**src/rtl/cfg_frame_loader.sv**
```systemverilog
`default_nettype none
// ============================================================================
// Module      : cfg_frame_loader
// Description : Serial configuration loader. Accepts one bit per valid/ready
//               handshake, assembles FRAME_WIDTH-bit frames (first bit in the
//               MSB) and presents each frame on config_out with a one-cycle
//               one-hot cen_out strobe, for NUM_TARGETS targets per sequence.
// Revision    : 1.0 - initial release
// ============================================================================
module cfg_frame_loader #(
    parameter int FRAME_WIDTH = 2,
    parameter int NUM_TARGETS = 4
) (
    input  logic                   cclk,
    input  logic                   rst_n,
    input  logic                   start,
    input  logic                   cfg_data,
    input  logic                   cfg_valid,
    output logic                   cfg_ready,
    output logic [FRAME_WIDTH-1:0] config_out,
    output logic [NUM_TARGETS-1:0] cen_out,
    output logic                   busy,
    output logic                   done
);

    localparam int CNT_W = $clog2(FRAME_WIDTH + 1);
    localparam int IDX_W = (NUM_TARGETS > 1) ? $clog2(NUM_TARGETS) : 1;

    localparam logic [CNT_W-1:0] LAST_BIT = CNT_W'(FRAME_WIDTH - 1);
    localparam logic [IDX_W-1:0] LAST_TGT = IDX_W'(NUM_TARGETS - 1);

    localparam logic [1:0] S_IDLE   = 2'd0;
    localparam logic [1:0] S_SHIFT  = 2'd1;
    localparam logic [1:0] S_COMMIT = 2'd2;
    localparam logic [1:0] S_DONE   = 2'd3;

    logic [1:0]             state_q,  state_d;
    logic [CNT_W-1:0]       cnt_q,    cnt_d;
    logic [IDX_W-1:0]       idx_q,    idx_d;
    logic [FRAME_WIDTH-1:0] config_q, config_d;
    logic [NUM_TARGETS-1:0] cen_q,    cen_d;
    logic                   ready_q,  ready_d;
    logic                   busy_q,   busy_d;
    logic                   done_q,   done_d;

    // Handshake: ready is a flop that is only ever high in SHIFT.
    logic                   w_accept;
    // Frame as it would look if the current bit were appended.
    logic [FRAME_WIDTH-1:0] w_frame;

    assign w_accept = cfg_valid && ready_q;

    // The partial-frame register only exists when a frame spans several bits;
    // it holds the FRAME_WIDTH-1 bits received so far.
    generate
        if (FRAME_WIDTH == 1) begin : g_frame_single
            assign w_frame = cfg_data;
        end else begin : g_frame_multi
            logic [FRAME_WIDTH-2:0] part_q, part_d;

            assign w_frame = {part_q, cfg_data};

            // Shift in the accepted bit; hold otherwise.
            always_comb begin
                part_d = part_q;
                if (w_accept) begin
                    part_d = w_frame[FRAME_WIDTH-2:0];
                end
            end

            // Partial-frame register.
            always_ff @(posedge cclk or negedge rst_n) begin
                if (!rst_n) begin
                    part_q <= '0;
                end else begin
                    part_q <= part_d;
                end
            end
        end
    endgenerate

    // Sequencing: bit counting, frame commit and target stepping.
    always_comb begin
        state_d  = state_q;
        cnt_d    = cnt_q;
        idx_d    = idx_q;
        config_d = config_q;
        cen_d    = '0;
        case (state_q)
            S_IDLE, S_DONE: begin
                if (start) begin
                    state_d = S_SHIFT;
                    cnt_d   = '0;
                    idx_d   = '0;
                end
            end
            S_SHIFT: begin
                if (w_accept) begin
                    if (cnt_q == LAST_BIT) begin
                        cnt_d    = '0;
                        config_d = w_frame;
                        cen_d    = NUM_TARGETS'(1) << idx_q;
                        state_d  = S_COMMIT;
                    end else begin
                        cnt_d = cnt_q + CNT_W'(1);
                    end
                end
            end
            S_COMMIT: begin
                if (idx_q == LAST_TGT) begin
                    state_d = S_DONE;
                end else begin
                    idx_d   = idx_q + IDX_W'(1);
                    state_d = S_SHIFT;
                end
            end
            default: begin
                state_d = S_IDLE;
            end
        endcase
        ready_d = (state_d == S_SHIFT);
        busy_d  = (state_d == S_SHIFT) || (state_d == S_COMMIT);
        done_d  = (state_d == S_DONE);
    end

    // State and output registers; reset cuts any strobe short immediately.
    always_ff @(posedge cclk or negedge rst_n) begin
        if (!rst_n) begin
            state_q  <= S_IDLE;
            cnt_q    <= '0;
            idx_q    <= '0;
            config_q <= '0;
            cen_q    <= '0;
            ready_q  <= 1'b0;
            busy_q   <= 1'b0;
            done_q   <= 1'b0;
        end else begin
            state_q  <= state_d;
            cnt_q    <= cnt_d;
            idx_q    <= idx_d;
            config_q <= config_d;
            cen_q    <= cen_d;
            ready_q  <= ready_d;
            busy_q   <= busy_d;
            done_q   <= done_d;
        end
    end

    assign cfg_ready  = ready_q;
    assign config_out = config_q;
    assign cen_out    = cen_q;
    assign busy       = busy_q;
    assign done       = done_q;

endmodule
`default_nettype wire

```
**config.mk**
```make
export PLATFORM = asap7
export DESIGN_NAME = cfg_frame_loader
export DESIGN_NICKNAME = d
export VERILOG_FILES = /design/src/rtl/cfg_frame_loader.sv
export SDC_FILE = /design/constraint.sdc
export NUM_CORES = 1
export LEC_CHECK = 0
export BUFFER_PORTS_ARGS = -buffer_cell BUFx4_ASAP7_75t_R
export CORE_MARGIN = 0.5
export CORE_UTILIZATION = 44
export CORNER = TC
export CTS_CLUSTER_DIAMETER = 50
export CTS_CLUSTER_SIZE = 8
export DETAILED_ROUTE_END_ITERATION = 6
export GPL_TIMING_DRIVEN = 1
export MAX_ROUTING_LAYER = M5
export PLACE_DENSITY_LB_ADDON = 0.2
export SKIP_CTS_REPAIR_TIMING = 1
export SLEW_MARGIN = 20
export SYNTH_ARGS = -nofsm -noshare
export SYNTH_HDL_FRONTEND = slang
export SYNTH_SLANG_ARGS = --single-unit
```
**constraint.sdc**
```tcl
# times in ps, capacitances in fF
create_clock -name cclk -period 235 [get_ports cclk]
set_input_delay 47 -clock cclk [delete_from_list [all_inputs] [get_ports cclk]]
set_output_delay 47 -clock cclk [all_outputs]
set_load 1 [all_outputs]
```
==> results of run 1 <==
## routing by layer
| layer | part of all wire [%] | up-vias | track usage [%] |
|---|---|---|---|
| M6 | 0 | 0 | - |
| M2 | 37 | 351 | 14.0 |
| M4 | 7.9 | 12 | 2.06 |
| M3 | 48 | 34 | 11.7 |
| M5 | 4.6 | 0 | 3.74 |
| M7 | 0 | - | - |
| M1 | - | 279 | - |
## worst max-delay path by stage
stage                              start                   end  slack (ps)
floorplan           state_q[0]$_DFF_PN0_  cen_out[0]$_DFF_PN0_          30
global placement    state_q[0]$_DFF_PN0_  cen_out[2]$_DFF_PN0_          30
detailed placement  state_q[0]$_DFF_PN0_  cen_out[0]$_DFF_PN0_          27
CTS                 state_q[0]$_DFF_PN0_  cen_out[0]$_DFF_PN0_          23
global route        state_q[0]$_DFF_PN0_  cen_out[0]$_DFF_PN0_          19
finish              state_q[0]$_DFF_PN0_  cen_out[0]$_DFF_PN0_          24
## cell families after synthesis
family / Yosys count / synth area share, %
flops: 16 / 55.1
buf+inv: 18 / 9.01
simple gates: 20 / 18.5
other cells: 1 / 0.397
compound gates: 16 / 15.5
xor+xnor: 1 / 1.46
## where the power goes
part	internal [mW]	switching [mW]
sequential	0.0951	0.0160
clock	0.0133	0.0228
combinational	0.0667	0.0523
total	0.175	0.0911
## cell usage after synthesis
cell type	n	share of area [%]
OAI21x1	2	2.1
AOI21x1	2	2.1
INVx1	14	5.6
AO21x1	6	4.8
AND2x2	2	1.6
NAND2x2	1	1.3
INVx5	1	0.93
NAND2x1	1	0.79
OR2x2	1	0.79
AND3x1	2	1.6
TIEHIx1	1	0.40
BUFx6f	1	1.3
NOR2x1	1	0.79
OA21x2	2	1.9
OA211x2	1	1.1
AO32x1	1	1.1
AND2x4	2	2.6
AO22x1	1	1.2
OR4x1	1	0.93
AND4x2	1	1.1
AO221x1	1	1.3
BUFx2	1	0.66
INVx2	1	0.53
AND3x2	5	4.6
OR3x1	3	2.4
XNOR2x2	1	1.5
DFFASRHQNx1	16	55
## sequential cells by signal (all words and copies together), names as in the netlist
register and count:
busy 1, cen_out 4, cfg_ready 1, cnt_q 2
config_out 2, done 1, g_frame_multi.part_q 1, idx_q 2
state_q 2
## worst max-delay path, cell delays in order, from the launching register on
cell	delay, ps
DFFASRHQNx1	78
INVx5	18
AND4x2	45
AND2x4	25
AND3x2	28
## through the flow
| stage | util, % | area (µm²) | hold WS, ps |
|---|---|---|---|
| after floorplan | - | 11.7 | 25.8 |
| after global placement | 58.6 | 14.0 | 54.3 |
| after detailed placement | 58.6 | 14.0 | 54.4 |
| after CTS | 59.5 | 14.2 | 2.69 |
| after global routing | 59.5 | 14.2 | 1.81 |
| final | 59.5 | 14.2 | 3.24 |
## layout make-up
| class | count | area share (%) |
|---|---|---|
| Multi-Input combinational cell | 37 | 27.5 |
| Sequential cell | 16 | 42.7 |
| Clock buffer | 3 | 1.54 |
| Tie cell | 16 | 4.92 |
| Inverter | 16 | 5.44 |
| Tap cell | 36 | 7.38 |
| Timing Repair Buffer | 15 | 10.6 |
==> run metrics, run 1 <==
setup ws final 24.0 ps; die area 36.0 µm²; Slew headroom 82.0%; Hold Fails Final Rpt 0; Die Y 6.00 µm; final antenna diode count 0; I/O pin cnt 14; Netlist cell types 27; share of cells above drive strength 1 35.0%; vias in the first global route 679; Final Slew Violations 0; Mean Syn Cell Area 0.153 µm²; Lkg Pwr 10.0 nW; GP Congestion 0.501; crit share post-route 89.8%; crit end category flop; number of I/O port buffers 13; DR DRC count 0; Worst R2R Setup Slack 24 ps; CTS root buf BUFx2; chip width between 6 and 7 µm; RSZ-0062 raised after global routing no; initial detailed-routing violation count 11; Yosys warning count 1; initial core utilization between 40 and 50%; Setup TNS 0 ps; M2 Wirelength between 50 and 60 µm; Core ar. around 24 µm²; CTS HTree Levels 1; clock latency on the worst-skew pair 42 ps; drt wl/cell between 1 and 1.5 µm; PD cells about 19000 mW/mm²; Via density 4.86; std cell rows 18; min Tclk post-route 211 ps; Fillers 138; register area 6.07 µm²; Highest Clock Rate 4740 MHz; Final Setup Violations 0; status complete, no violations; crit path kind flop to flop; r2r worst-path depth 4; Reg clk slew, reported paths 26 ps; Mapped Area 11.0 µm²; M3 WL 73 µm; worst r2r src state_q[0]$_DFF_PN0_; Max Root-Sink Buffers 2; Vias 676; VDD IR max roughly 5.5 mV; clk_skew around 2.9 ps; Post-Route WL 151 µm; commonest cells after routing, fill and taps aside DFFASRHQNx1 (16), TIEHIx1 (16), INVx1 (14); worst hold path type input port to async pin; DP HPWL ~120 µm; CP Max Fanout 8; post-route insts no fill 139; DRT Pass-1 Iters 3; reg2reg end cen_out[0]$_DFF_PN0_; CTS tree built; area added between synthesis and finish 29.1%; Overflow after GRT 0; fin nets 110; Tot GR Track Use 8.25%; startpoint types flop; max cap viols 0; M4 Routed Length 12 µm; Final ANT Viol Nets 0; Yosys reg bits 16; WP data arrival 237 ps; register area share after synthesis 55.1%; first-pass GRT wire length 273 µm; Slew @ Worst Pin 57.8 ps; Multi-input gate area 3.91 µm²; pre-CTS WS ~27 ps; Post-Syn Instances 72; Worst Path Required 261 ps; Final Total Pwr 0.266 mW; Inst Count DP about 140; CTS Buf Count 3; largest net degree at the start of global routing 17; clock tree sinks 16
(Power assumes the default switching activity.)
==> run 2, diff against run 1 <==
Settings changed: CORE_MARGIN 0.5 to 2.
==> run 2 against run 1 <==
  * Design area is 1.3% higher
  * Via count rose by 2.4%
  * Combinational power barely moved
  * Highest routed layer unchanged
==> run metrics, run 2 (synthesis gave the netlist of run 1 again) <==
CP max-delay cell DFFASRHQNx1; min Tclk post-route 212 ps; max cap viols 0; CTS tree built; number of I/O port buffers 13; post-route insts no fill about 140; status complete, no violations; clock tree sinks 16; Reg clk slew, reported paths 28 ps; Area after DPL 13.9 µm²; initial detailed-routing violation count 27; Worst R2R Setup Slack 23 ps; final antenna diode count 0; M3 WL 80 µm; PD cells around 20000 mW/mm²; Hold Fails Final Rpt 0; first-pass GRT wire length 305 µm; fin nets around 110; CTS HTree Levels 1; max reg flops 4; I/O pin cnt 14; area added between synthesis and finish 30.9%; crit share post-route 90.2%; Vias 692; chip width 9.00 µm; Final Slew Violations 0; post-route cell area 14.4 µm²; Final Setup Violations 0; Max Root-Sink Buffers 2; Final Total Pwr 0.282 mW; CTS Buf Count 3; slowest stage delay, CP between 70 and 80 ps; vias in the first global route 687; DP HPWL 147 µm; CP Buf/Inv Count 1; utilization after layout 63.9%; CP Max Fanout 8; commonest cells after routing, fill and taps aside DFFASRHQNx1 (16), TIEHIx1 (16), INVx1 (14); M2 Wirelength 60 µm; Tot GR Track Use 3.97%; largest net degree at the start of global routing 17; clk_skew 3.32 ps; crit path kind flop to flop; Inst Count DP between 100 and 150; worst hold path type input port to async pin; CP top delay family simple AND/OR/NAND/NOR gates; share of cells above drive strength 1 36.2%; VDD IR max ~8.0 mV; die area 81.0 µm²; WP data arrival 239 ps; Lkg Pwr 10.3 nW; Slew headroom between 80% and 90%; M4 Routed Length 19 µm; crit end category flop; Via density between 4 and 5; GP Congestion 0.506; Highest Clock Rate about 4700 MHz; Setup TNS 0 ps; Slew @ Worst Pin 47.5 ps; Post-Route WL approximately 170 µm; DRT Pass-1 Iters 2; Core ar. 22.6 µm²; DR DRC count 0; startpoint types flop; RSZ-0062 raised after global routing no; drt wl/cell 1.24 µm; Worst Path Required ~260 ps; clock latency on the worst-skew pair 43 ps; worst-path cell chain INVx5 > AND4x2 > AND2x4 > AND3x2; Final ANT Viol Nets 0; CTS root buf BUFx2; Die Y ~9.0 µm; initial core utilization 48.8%; std cell rows 17; Overflow after GRT 0
## run 2: cell types whose count changed in the layout (fill, tap and decap cells not counted), sizes merged
cell,delta
BUF,+2
## run 2: path summary, 6_finish.rpt
path,start,endpoint,cells after the start
max,state_q[0]$_DFF_PN0_,cen_out[1]$_DFF_PN0_,4
min,rst_n,cfg_ready$_DFF_PN0_,2
max reg2reg,state_q[0]$_DFF_PN0_,cen_out[1]$_DFF_PN0_,4
min reg2reg,cnt_q[1]$_DFFE_PN0P_,cnt_q[1]$_DFFE_PN0P_,1
max in group asynchronous,rst_n,idx_q[0]$_DFFE_PN0P_,2
min in group cclk,start,idx_q[1]$_DFFE_PN0P_,3
## run 2: metal layers
metal | GRT usage [%] | part of all wire [%]
M5 | 2.29 | 7.5
M7 | - | 0
M4 | 1.03 | 11
M6 | - | 0
M3 | 5.53 | 46
M2 | 6.21 | 35
## run 2: area by class of cell
cell class	instances	area [µm²]
Tap cell	34	0.991
Sequential cell	16	6.07
Multi-Input combinational cell	37	3.91
Inverter	16	0.773
Timing Repair Buffer	16	1.57
Tie cell	16	0.700
Fill cell	123	8.15
Clock buffer	4	0.394
## run 2: where the power goes
| group | leakage [nW] | internal (mW) | total (mW) | switching (mW) |
|---|---|---|---|---|
| combinational | 7.27 | 0.0670 | 0.121 | 0.0541 |
| sequential | 2.61 | 0.0951 | 0.109 | 0.0141 |
| clock | 0.443 | 0.0273 | 0.0515 | 0.0242 |
| total | 10.3 | 0.189 | 0.282 | 0.0923 |
## run 2: metrics by stage
step / worst slack, ps / hold WS [ps]
3_3_place_gp: 30.5 / 54.3
4_1_cts: 22.5 / 1.29
3_5_place_dp: 26.4 / 54.5
5_1_grt: 19.0 / 15.0
2_1_floorplan: 29.8 / 25.8
6_report: 23.1 / 16.7
